`src/rtl/labka13_sweep_ctrl.sv`:
```
// Truth-table sweeper: steps a 4-bit stimulus through 0..15, waits SETTLE
// cycles per vector, then samples a 1-bit response into a 16-bit table.
module labka13_sweep_ctrl #(
  parameter int unsigned SETTLE = 2
) (
  input  logic        clk,
  input  logic        rst_n,
  input  logic        start_i,
  input  logic        abort_i,
  input  logic        f_in_i,
  output logic [3:0]  x_out_o,
  output logic        busy_o,
  output logic        done_o,
  output logic [15:0] tt_o,
  output logic [4:0]  ones_cnt_o
);

  localparam int unsigned CW = 4;
  localparam int unsigned XW = 4;
  localparam int unsigned TW = 16;
  localparam int unsigned OW = 5;

  typedef enum logic [1:0] {
    S_IDLE,
    S_SETTLE,
    S_SAMPLE,
    S_DONE
  } state_e;

  state_e        state_q, state_d;
  logic [XW-1:0] x_q, x_d;
  logic [CW-1:0] wait_q, wait_d;
  logic [TW-1:0] tt_q, tt_d;
  logic [OW-1:0] ones_q, ones_d;
  logic          busy_q, busy_d;
  logic          done_q, done_d;

  // State and datapath registers
  always_ff @(posedge clk or negedge rst_n) begin
    if (!rst_n) begin
      state_q <= S_IDLE;
      x_q     <= '0;
      wait_q  <= '0;
      tt_q    <= '0;
      ones_q  <= '0;
      busy_q  <= 1'b0;
      done_q  <= 1'b0;
    end else begin
      state_q <= state_d;
      x_q     <= x_d;
      wait_q  <= wait_d;
      tt_q    <= tt_d;
      ones_q  <= ones_d;
      busy_q  <= busy_d;
      done_q  <= done_d;
    end
  end

  // Next-state and datapath update; x_q doubles as the vector index
  always_comb begin
    state_d = state_q;
    x_d     = x_q;
    wait_d  = wait_q;
    tt_d    = tt_q;
    ones_d  = ones_q;

    unique case (state_q)
      S_IDLE: begin
        if (start_i) begin
          state_d = S_SETTLE;
          x_d     = '0;
          wait_d  = '0;
          tt_d    = '0;
          ones_d  = '0;
        end
      end
      S_SETTLE: begin
        if (abort_i) begin
          state_d = S_IDLE;
        end else if (wait_q == CW'(SETTLE - 1)) begin
          state_d = S_SAMPLE;
        end else begin
          wait_d = wait_q + CW'(1);
        end
      end
      S_SAMPLE: begin
        // An abort in this cycle drops the pending sample
        if (abort_i) begin
          state_d = S_IDLE;
        end else begin
          tt_d[x_q] = f_in_i;
          ones_d    = ones_q + OW'(f_in_i);
          if (x_q == XW'(15)) begin
            state_d = S_DONE;
          end else begin
            x_d     = x_q + XW'(1);
            wait_d  = '0;
            state_d = S_SETTLE;
          end
        end
      end
      S_DONE: begin
        state_d = S_IDLE;
      end
      default: begin
        state_d = S_IDLE;
      end
    endcase
  end

  // Status flags are registered copies of the upcoming state
  always_comb begin
    busy_d = (state_d == S_SETTLE) || (state_d == S_SAMPLE);
    done_d = (state_d == S_DONE);
  end

  assign x_out_o    = x_q;
  assign busy_o     = busy_q;
  assign done_o     = done_q;
  assign tt_o       = tt_q;
  assign ones_cnt_o = ones_q;

endmodule

```
`config.mk`:
```
export PLATFORM = ihp-sg13g2
export DESIGN_NAME = labka13_sweep_ctrl
export DESIGN_NICKNAME = d
export VERILOG_FILES = /design/src/rtl/labka13_sweep_ctrl.sv
export SDC_FILE = /design/constraint.sdc
export NUM_CORES = 1
export LEC_CHECK = 0
export ABC_AREA = 1
export BUFFER_PORTS_ARGS = -buffer_cell sg13g2_buf_2
export CORE_ASPECT_RATIO = 0.6
export CORE_MARGIN = 24
export CORE_UTILIZATION = 25
export DETAILED_ROUTE_END_ITERATION = 8
export RECOVER_POWER = 100
export SETUP_SLACK_MARGIN = 0.3
export SLEW_MARGIN = 30
export SYNTH_ARGS = -nofsm -noshare
export SYNTH_HDL_FRONTEND = slang
export SYNTH_SLANG_ARGS = --single-unit
```
`constraint.sdc`:
```
create_clock -name clk -period 3.15 [get_ports clk]
set_clock_uncertainty 0.2 [all_clocks]
set_input_delay 0.1575 -clock clk [delete_from_list [all_inputs] [get_ports clk]]
set_output_delay 0.1575 -clock clk [all_outputs]
set_load 0.1 [all_outputs]
```
# Word-level counts from Yosys, hierarchy flattened
# Cells that the tools add are included.
dict set report word_totals {
  ff_bits 33
  wordCells 57
}
dict set report op_classes {
  addsub 3
  magnitude_cmp 2
  eq_ne 13
  n_mux 24
  reduce_logical 8
}
# operator n
set ops {}
lappend ops {{2-to-1 mux 16 bit} 2}
lappend ops {{case mux 16 bit (2 select lines)} 1}
lappend ops {{2-to-1 mux 4 bit} 7}
lappend ops {{bitwise mux 16 bit} 1}
lappend ops {{case mux 4 bit (3 select lines)} 1}
lappend ops {{2-to-1 mux 2 bit} 5}
lappend ops {{2-to-1 mux 5 bit} 2}
lappend ops {{inequality test 2 bit, second input constant} 5}
lappend ops {{case mux 5 bit (2 select lines)} 1}
lappend ops {{adder 4 x 1 -> 4 bit, second input constant} 2}
lappend ops {{== test 2 bit, second input constant} 4}
lappend ops {{case mux 2 bit (4 select lines)} 1}
lappend ops {{case mux 4 bit (2 select lines)} 1}
lappend ops {{AND reduction 6 bit} 1}
lappend ops {{adder 5 x 1 -> 5 bit} 1}
lappend ops {{< comparator 4 x 5 -> 1 bit, second input constant} 1}
lappend ops {{demux 1 bit (select 4 bit)} 1}
lappend ops {{== test 2 x 1 -> 1 bit, second input constant} 2}
lappend ops {{== test 4 x 1 -> 1 bit, second input constant} 1}
lappend ops {{== test 4 bit, second input constant} 1}
lappend ops {{>= comparator 4 x 1 -> 1 bit, second input constant} 1}
lappend ops {{AND reduction 4 bit} 1}
lappend ops {{AND reduction 3 bit} 1}
lappend ops {{nonzero test 3 bit} 1}
lappend ops {{5 further kinds} 5}

# Depth between registers and ports, before layout
# Gate-level depths: netlist of the first run.
dict set report depth {
  depth_word 7
  ltp_mapped 9
}

# Worst setup path after synthesis of the first run
# Ideal clock, no wire load.
dict set report synth_path {
  kind {flip-flop to flip-flop}
  startpoint {reg x_q[0], in the netlist x_out_o[0]}
  endpoint {reg wait_q[3]}
  setup_ns 0.116
  arrival_time_ns 1.129
  required_ns 2.834
  path_slack_ns 1.705
  stages_incl_launch_ff 7
  synth_period_minus_slack_ns 1.445
  cell_sequence {dfrbpq_1 -> nand2_1 -> nor3_2 -> nor2_1 -> nand2_2 -> nand2_1 -> nand2_1}
}
dict set report synth_between {
  elab_chain_len 3
}
# element line
set synth_lines {}
lappend synth_lines {{start: declaration} 31} ;# logic [XW-1:0] x_q, x_d;
lappend synth_lines {{start signal: assignment} 42} ;# x_q <= '0;
lappend synth_lines {{start signal: assignment} 50} ;# x_q <= x_d;
lappend synth_lines {{== test 4 bit} 93} ;# if (x_q == XW'(15)) begin
lappend synth_lines {{inequality test 2 bit (no source line)} -}
lappend synth_lines {{AND reduction 6 bit (no source line)} -}
lappend synth_lines {{end signal: assignment} 51} ;# wait_q <= wait_d;
lappend synth_lines {{end: declaration} 32} ;# logic [CW-1:0] wait_q, wait_d;
# Every way passes these cells.
# A chain may end at the register's enable or synchronous reset.

# Final worst setup path of the first run
dict set report layout_path {
  startpoint {in abort_i}
  endpoint {reg wait_q[0]}
}
dict set report layout_between {
  elab_chain_len 2
}
# element line
set layout_lines {}
lappend layout_lines {{start: declaration} 9} ;# input logic abort_i,
lappend layout_lines {{inequality test 2 bit (no source line)} -}
lappend layout_lines {{AND reduction 6 bit (no source line) *} -}
# Every way passes the cells marked *; elsewhere a longest branch is shown, timed or not.

==> results.toml, run 1 <==
[placement]
placed_area_sq_mm = 0.00356
dp_slack_ps = 1600
routabilityCongestion = 0.491
dp_hpwl_um = 5880
portBuffers = 31

[setup_path]
arrival_ps = 1690
critPathMaxFanout = 8
cpPeakStageDelay_ps = 350
start_kind = "input port"
cp_common_cell = "nand2_1"
crit_buf_inv = 3
worstSetupEndpointType = "flip-flop"
required_ps = 3000
crit_type = "input port to flip-flop"
crit_family = "simple AND/OR/NAND/NOR gates"
slowest_stage = "dlygate4sd3_1"
path_cells = "dlygate4sd3_1, buf_1, nor2_1, nor2_1, buf_1, nand2_1, nand2_1, nand2_1, nand2_1"

[routing]
ant_nets = 0
drt_iter0_markers = 85
metal4_wirelength_um = 64
detail_route.first_pass.iterations = 4
drc = 0
wl_per_cell_um = 25.7
viasPerCell = 5.63
wl_metal3_um = 3930
metal2Wirelength_um = 3230
vias = 1583
wl_um = 7230

[die]
core_sq_mm = 0.0123
start_util_pct = 26.7
taps = 0
dieArea_sq_mm = 0.0268
pin_count = 32
rows = 22
die_x_um = 196
die_h_um = 137

[timing]
tightest_slew_ps = 437
finalSetupViolCount = 0
fin_crit_ps = 1840
slew_headroom_pct = 82.6
drv_slew = 0
final.setup.worst_slack_ps = 1310
drv_fanout = 0
worst_hold_slack_ps = 11.4
finalCritPeriodShare_pct = 58.4
rsz0062_at_grt = "no"
setup_tns_ps = 0
hold_viol = 0
fmax_mhz = 543

[logic_synthesis]
avgSynthCellArea_sq_um = 14.4
synth_area_leaders = "dfrbpq_1 49%, nand2_1 9.7%, nor2_1 6.4%"
syn_inst = 228
ys_types = 22
synth_seq_cells = 33
netlist_area_sq_mm = 0.00329
yosysTopAreaCell = "dfrbpq_1"
ys_seq_area_share_pct = 49.2
yosys.area.top_type_share_pct = 49.2
synth_ff_type = "dfrbpq_1"
synth_nets = 233
synth.most_common_cell = "nand2_1"
ys_top_cells_by_count = "44 x nand2_1, 33 x dfrbpq_1, 29 x nor2_1"
synth.yosys.warnings = 1

[clocking]
cts_buffer_depth = 2
cts_htree_levels = 3
insertion_delay_ps = 170
cts_buffers = 9
cts_tree = "built"
cts_resized = 0
cts_root_buf = "buf_8"
cts_sinks = 33
path_clk_slew_ps = 30

[power]
total_power_uw = 1390
powerDensity_mw_per_mm2 = 373
irDropWorstVdd_v = 0.00234
power.leakage_uw = 0.543

[grt]
grt_max_degree = 9
grt_pass1_wl_um = 11400
antenna_found_initial = 0
overflow = 0
grt_pass1_vias = 1802
grtUsageTotal_pct = 3.76

[run]
cap_violations = 0

[final_layout]
multi_input_area_sq_mm = 0.00136
final_cell_area_sq_mm = 0.00372
num-fill-cells = 859
antenna_cells = 0
areaGrowthSynthToFinish_pct = 13.2
layout.nets = 281
drive_above_1_share_pct = 8.90
regArea_sq_mm = 0.00162

[worst_hold_path]
hold_class = "input port to flip-flop"

[run_status]
status = "finished, final reports clean"
[cell families (layout without fill, tap and decap cells)]
kind of cell    Yosys count  in the layout  share of synthesized area (%)
simple gates            119            119                           31.2
compound gates           41             41                           11.4
buf+inv                  35             88                           8.22
flops                    33             33                           49.2
[area by class of cell]
| cell class | count | share of cell area (%) |
|---|---|---|
| Clock inverter | 7 | 1.02 |
| Sequential cell | 33 | 43.4 |
| Timing Repair Buffer | 41 | 8.33 |
| Multi-Input combinational cell | 160 | 36.5 |
| Inverter | 31 | 5.07 |
| Clock buffer | 9 | 5.70 |
[flip-flops by register name (all words and copies together), names as in the netlist]
name and count:
busy_o 1, done_o 1, ones_cnt_o 5, state_q 2
tt_o 16, wait_q 4, x_out_o 4
[cell usage in the layout, fill, tap and decap left out, types with 2 or more instances in the layout]
master / count
buf_8: 9
o21ai_1: 22
nand3_1: 7
nand2b_1: 5
nor2_1: 32
nor3_1: 6
dfrbpq_1: 33
nor2_2: 2
nand2b_2: 7
buf_1: 38
buf_2: 2
a21oi_1: 18
nor2b_1: 5
nand2_1: 51
inv_1: 35
[power breakdown]
part | internal [uW] | total [uW] | switching [uW]
clock network | 216 | 345 | 129
registers | 639 | 677 | 38.3
logic | 79.5 | 365 | 286
total | 934 | 1390 | 453
[tightest hold or removal path, cell delays in order]
cell and delay [ps]:
buf_2 70, a21oi_1 80, nor3_1 40
[per-layer routing]
layer / vias up / share of wire (%) / global-route usage (%)
Metal3: 18 / 54 / 7.62
Metal5: - / 0 / 0
Metal2: 719 / 45 / 7.35
Metal4: 0 / 0.89 / 0
Metal1: 846 / - / -
[through the flow]
stage / util, % / std cells
CTS: 31.1 / 281
global route: 30.3 / 281
global placement: 28.9 / 264
detailed placement: 28.9 / 264
floorplan: - / 228
finish: 30.3 / 281
[path summary, 6_finish.rpt]
kind	to	depth (start not counted)	slack, ps	from
max	wait_q[0]	9	1310	abort_i
min	ones_cnt_o[0]	3	10	f_in_i
max reg2reg	wait_q[0]	8	1320	state_q[1]
min reg2reg	tt_o[2]	2	90	tt_o[2]
max in group asynchronous	x_out_o[1]	3	2120	rst_n
min in group asynchronous	wait_q[1]	1	150	rst_n
[repair_timing]
item                                   in CTS  in global routing
setup buffers                               0                  0
endpoints found under the hold margin       1                  0
hold buffers                                1                  0
Note: power is estimated with default switching activity, not from simulation.
==> run 2, diff against run 1 <==
ABC_AREA = 0   (was 1)
clock period = 1.6 ns   (was 3.15 ns; I/O delays follow)
==> run 2 against run 1 <==
Synthesized cell count is 17% lower. Critical path depth is 4 lower. Power is 89% higher. Clock power is 95% higher. Register-to-register slack worse by 1000 ps. Via count is 0.69% higher. Sequential power is 98% higher. Sequential share of layout area is 0.16 points higher. Setup slack worse by 1000 ps. Highest routed layer is now Metal5.
==> results.toml, run 2 <==
[power]
p_switching_uw = 752
powerDensity_mw_per_mm2 = 702
power_frac_seq_pct = 51.0
swShare_pct = 28.7
clock_power_share_pct = 25.7
p_comb_share_pct = 23.2
irDropWorstVdd_v = 0.0194
power.leakage_uw = 0.527
p_int_uw = 1870

[final_layout]
areaGrowthSynthToFinish_pct = 19.8
largest_reg_flops = 16
num-fill-cells = 822
final_common_cell = "buf_1"
layout_common_cells = "53 x buf_1, 35 x o21ai_1, 28 x dfrbpq_1"
drive_above_1_share_pct = 8.20
antenna_cells = 0
layout.nets = 256
fin_util_pct = 31.2

[setup_path]
reg2reg_from = "state_q[1]"
critPathMaxFanout = 7
cpPeakStageDelay_ps = 230
required_ps = 1450
slowest_stage = "dfrbpq_1"
arrival_ps = 1160
rrSetupSlack_ps = 290
worstSetupEndpointType = "flip-flop"
crit_family = "simple AND/OR/NAND/NOR gates"
crit_type = "flip-flop to flip-flop"
start_kind = "flip-flop"
crit_buf_inv = 1
path_cells = "buf_1, nor2b_1, nand3_1, a21oi_1, mux2_1"
startpoint = "state_q[1]"

[logic_synthesis]
synth.yosys.warnings = 1
ys_types = 27
ys_top_cells_by_count = "35 x o21ai_1, 33 x dfrbpq_1, 24 x a21oi_1"
avgSynthCellArea_sq_um = 16.5
synth_seq_cells = 33
yosysTopAreaCell = "dfrbpq_1"
netlist_area_sq_mm = 0.00311
syn_inst = 189
synth_area_leaders = "dfrbpq_1 52%, o21ai_1 10%, a21oi_1 7.0%"
synth_nets = 194
ys_seq_area_share_pct = 51.9
yosys.area.top_type_share_pct = 51.9
synth_ff_type = "dfrbpq_1"
synth.most_common_cell = "o21ai_1"

[routing]
ant_nets = 0
viasPerCell = 6.23
wl_um = 7180
detail_route.first_pass.iterations = 4
drc = 0
wl_per_cell_um = 28.0
drt_iter0_markers = 48
vias = 1594

[die]
taps = 0
die_x_um = 192
pin_count = 32
rows = 22
dieArea_sq_mm = 0.0258
start_util_pct = 26.0
die_h_um = 134
core_sq_mm = 0.0120

[grt]
grt_pass1_wl_um = 10700
antenna_found_initial = 0
grt_pass1_vias = 1621
overflow = 0
grt_max_degree = 9
grtUsageTotal_pct = 3.85

[timing]
tightest_slew_ps = 436
rsz0062_at_grt = "yes"
fin_crit_ps = 1310
drv_fanout = 0
finalCritPeriodShare_pct = 81.7
setup_tns_ps = 0
hold_viol = 0
drv_slew = 0
fmax_mhz = 765
finalSetupViolCount = 0
slew_headroom_pct = 82.6

[clocking]
cts_htree_levels = 3
cts_tree = "built"
cts_sinks = 33
insertion_delay_ps = 170
cts_root_buf = "buf_8"
cts_buffer_depth = 2
path_clk_slew_ps = 30
cts_buffers = 9

[worst_hold_path]
hold_class = "input port to flip-flop"
hold_path_startpoint = "abort_i"

[placement]
routabilityCongestion = 0.491
portBuffers = 31
dp_hpwl_um = 5560

[run_status]
status = "finished, final reports clean"

[run]
cap_violations = 0
## run 2: layout make-up
cell class                      instances  area [sq um]  share of cell area (%)
Inverter                                7          38.1                    1.02
Timing Repair Buffer                   60           477                    12.8
Multi-Input combinational cell        140          1340                    35.9
Clock inverter                          7          38.1                    1.02
Clock buffer                            9           212                    5.69
Sequential cell                        33          1630                    43.6
## run 2: cell families after synthesis
| logic type | Yosys count | share of synthesized area [%] |
|---|---|---|
| AO/OA/AOI/OAI | 68 | 21.0 |
| buffers and inverters | 16 | 5.13 |
| flip-flops | 33 | 51.9 |
| multiplexers | 3 | 1.75 |
| AND/OR/NAND/NOR | 69 | 20.2 |
## run 2: power groups by stage
stage | clock, uW | combinational (uW) | sequential (uW)
floorplan | 0 | 341 | 1490
global placement | 0 | 596 | 1340
detailed placement | 0 | 600 | 1340
CTS | 683 | 611 | 1330
global route | 720 | 656 | 1350
finish | 674 | 608 | 1340
## run 2: path summary, 6_finish.rpt
kind	to	depth (start not counted)
max	x_out_o[1]	5
min	state_q[1]	3
max reg2reg	x_out_o[1]	5
min reg2reg	tt_o[9]	2
max in group asynchronous	tt_o[15]	3
min in group asynchronous	tt_o[14]	2
## run 2: what timing repair did
item	4_1_cts	5_1_grt
hold endpoints to repair	7	0
endpoints found under the setup margin	10	24
gates cloned	0	0
pin swaps	0	3
setup buffers	0	6
hold buffers	4	0
resized for setup	1	5
## run 2: per-stage QoR
| step | setup slack, ps | cell area [sq um] | hold WS, ps | power, uW | std cells |
|---|---|---|---|---|---|
| global route | 202 | 3730 | 36.3 | 2720 | 256 |
| global placement | 307 | 3420 | 72.2 | 1940 | 230 |
| floorplan | 258 | 3120 | -23.0 | 1830 | 189 |
| detailed placement | 289 | 3420 | 65.0 | 1940 | 230 |
| CTS | 305 | 3740 | 18.0 | 2630 | 250 |
| finish | 292 | 3730 | 36.6 | 2620 | 256 |
## run 2: tightest hold or removal path: stages
cell	delay, ps
buf_2	70
buf_1	150
a21oi_1	60
## run 2: routing by layer
layer	vias up	global-route usage, %	wire length [um]
Metal1	829	-	-
Metal2	742	7.64	3120
Metal3	21	7.69	4010
Metal4	2	0	42
Metal5	-	0	6
==> run 3, diff against run 2 <==
clock period = 1.3 ns   (was 1.6 ns; I/O delays follow)
==> run 3 against run 2 <==
Sequential power rose by 23%. Combinational power rose by 89%. Sequential share of layout area fell by 6.5 points. Cell count grew 19%. Global-route usage up 0.72 points. Non-clock buffer count is 49 higher. Cell area grew 18%. Fmax grew 2.4%. Critical path type unchanged. Largest cell class unchanged.
==> results.toml, run 3 (synthesized netlist as in run 2, its figures left out) <==
[timing]
finalCritPeriodShare_pct = 98.3
setup_tns_ps = 0
tightest_slew_ps = 441
finalSetupViolCount = 0
slew_headroom_pct = 82.4
drv_fanout = 0
rsz0062_at_grt = "yes"
drv_slew = 0
fin_crit_ps = 1280
hold_viol = 0
fmax_mhz = 783

[routing]
metal4_wirelength_um = 303
ant_nets = 0
wl_um = 8720
wl_metal3_um = 4320
vias = 1830
drc = 0
drt_iter0_markers = 58
wl_per_cell_um = 28.6
viasPerCell = 6.00
metal2Wirelength_um = 4050
detail_route.first_pass.iterations = 4

[clocking]
cts_buffer_depth = 2
cts_buffers = 9
cts_htree_levels = 3
path_clk_slew_ps = 30
cts_sinks = 33
insertion_delay_ps = 170
cts_tree = "built"
cts_root_buf = "buf_8"

[final_layout]
layout.nets = 305
fin_cells = 305
areaGrowthSynthToFinish_pct = 41.6
antenna_cells = 0
final_common_cell = "buf_1"
num-fill-cells = 774
regArea_sq_mm = 0.00164
drive_above_1_share_pct = 26.6
multi_input_area_sq_mm = 0.00144
largest_reg_flops = 16
layout_common_cells = "71 x buf_1, 35 x o21ai_1, 22 x dfrbpq_1"

[run]
cap_violations = 0

[die]
core_sq_mm = 0.0120
rows = 22
die_h_um = 134
taps = 0
start_util_pct = 26.0
die_x_um = 192
dieArea_sq_mm = 0.0258
pin_count = 32

[grt]
overflow = 0
grt_max_degree = 9
antenna_found_initial = 0
grtUsageTotal_pct = 4.57
grt_pass1_vias = 1892
grt_pass1_wl_um = 12900

[run_status]
status = "finished, final reports clean"

[power]
power.leakage_uw = 0.498
irDropWorstVdd_v = 0.0228
powerDensity_mw_per_mm2 = 822

[placement]
portBuffers = 31
routabilityCongestion = 0.508
dp_cells = 240
dp_hpwl_um = 5770

[setup_path]
crit_type = "flip-flop to flip-flop"
required_ps = 1150
worstSetupEndpointType = "flip-flop"
critPathMaxFanout = 6
start_kind = "flip-flop"
arrival_ps = 1120

[worst_hold_path]
hold_class = "input port to flip-flop"
run 3: changes by cell type in the layout (fill, tap and decap cells not counted), sizes merged:
cell | before | now
buf | 65 | 113
dlygate4sd3 | 4 | 5
run 3: metrics by stage:
step | cell area, sq um | util [%] | setup slack (ps) | total power (uW) | hold slack (ps)
2_1_floorplan | 3190 | - | -38.9 | 2290 | -38.0
3_3_place_gp | 3500 | 29.3 | 81.2 | 2400 | 79.5
3_5_place_dp | 3500 | 29.3 | 43.6 | 2420 | 78.7
4_1_cts | 4240 | 35.4 | 136 | 3460 | 1.18
5_1_grt | 4410 | 36.8 | -13.8 | 3790 | 37.6
6_report | 4410 | 36.8 | 22.3 | 3620 | 32.3
run 3: worst max-delay path: stages (launching register included):
cell	delay, ps
dfrbpq_2	220
nand2b_2	160
buf_2	110
a21oi_1	190
buf_2	140
a21oi_2	70
nor2_2	70
run 3: repair_timing:
| item | CTS | global route |
|---|---|---|
| hold buffers | 5 | 0 |
| setup endpoints to repair | 35 | 37 |
| setup buffers | 32 | 12 |
| endpoints found under the hold margin | 6 | 0 |
| pin swaps | 15 | 28 |
| gates resized for setup | 43 | 32 |
run 3: metal layers:
layer	global-route usage (%)	share of wire, %	up-vias
Metal5	0.110	0.61	-
Metal1	-	-	928
Metal2	9.79	46	850
Metal3	8.40	49	50
Metal4	0.0884	3.5	2
run 3: worst paths after layout:
kind,from,to,slack (ps),cells after the start
worst min register to register,tt_o[3],tt_o[3],100,2
worst max-delay path,state_q[1],x_out_o[2],20,6
worst min-delay path,f_in_i,ones_cnt_o[4],30,4
max in group asynchronous,rst_n,tt_o[10],430,2
worst max register to register,state_q[1],x_out_o[2],20,6
min in group asynchronous,rst_n,ones_cnt_o[2],200,2
run 3: final cells by class:
cell class                      count  share of cell area (%)
Clock inverter                      7                   0.864
Inverter                            7                   0.905
Timing Repair Buffer              109                    23.7
Clock buffer                        9                    4.81
Multi-Input combinational cell    140                    32.6
Sequential cell                    33                    37.1
run 3: power breakdown:
group,internal [uW],total (uW),switching (uW)
Sequential,1570,1650,84.6
Combinational,483,1150,664
Clock,523,826,302
Total,2570,3620,1050
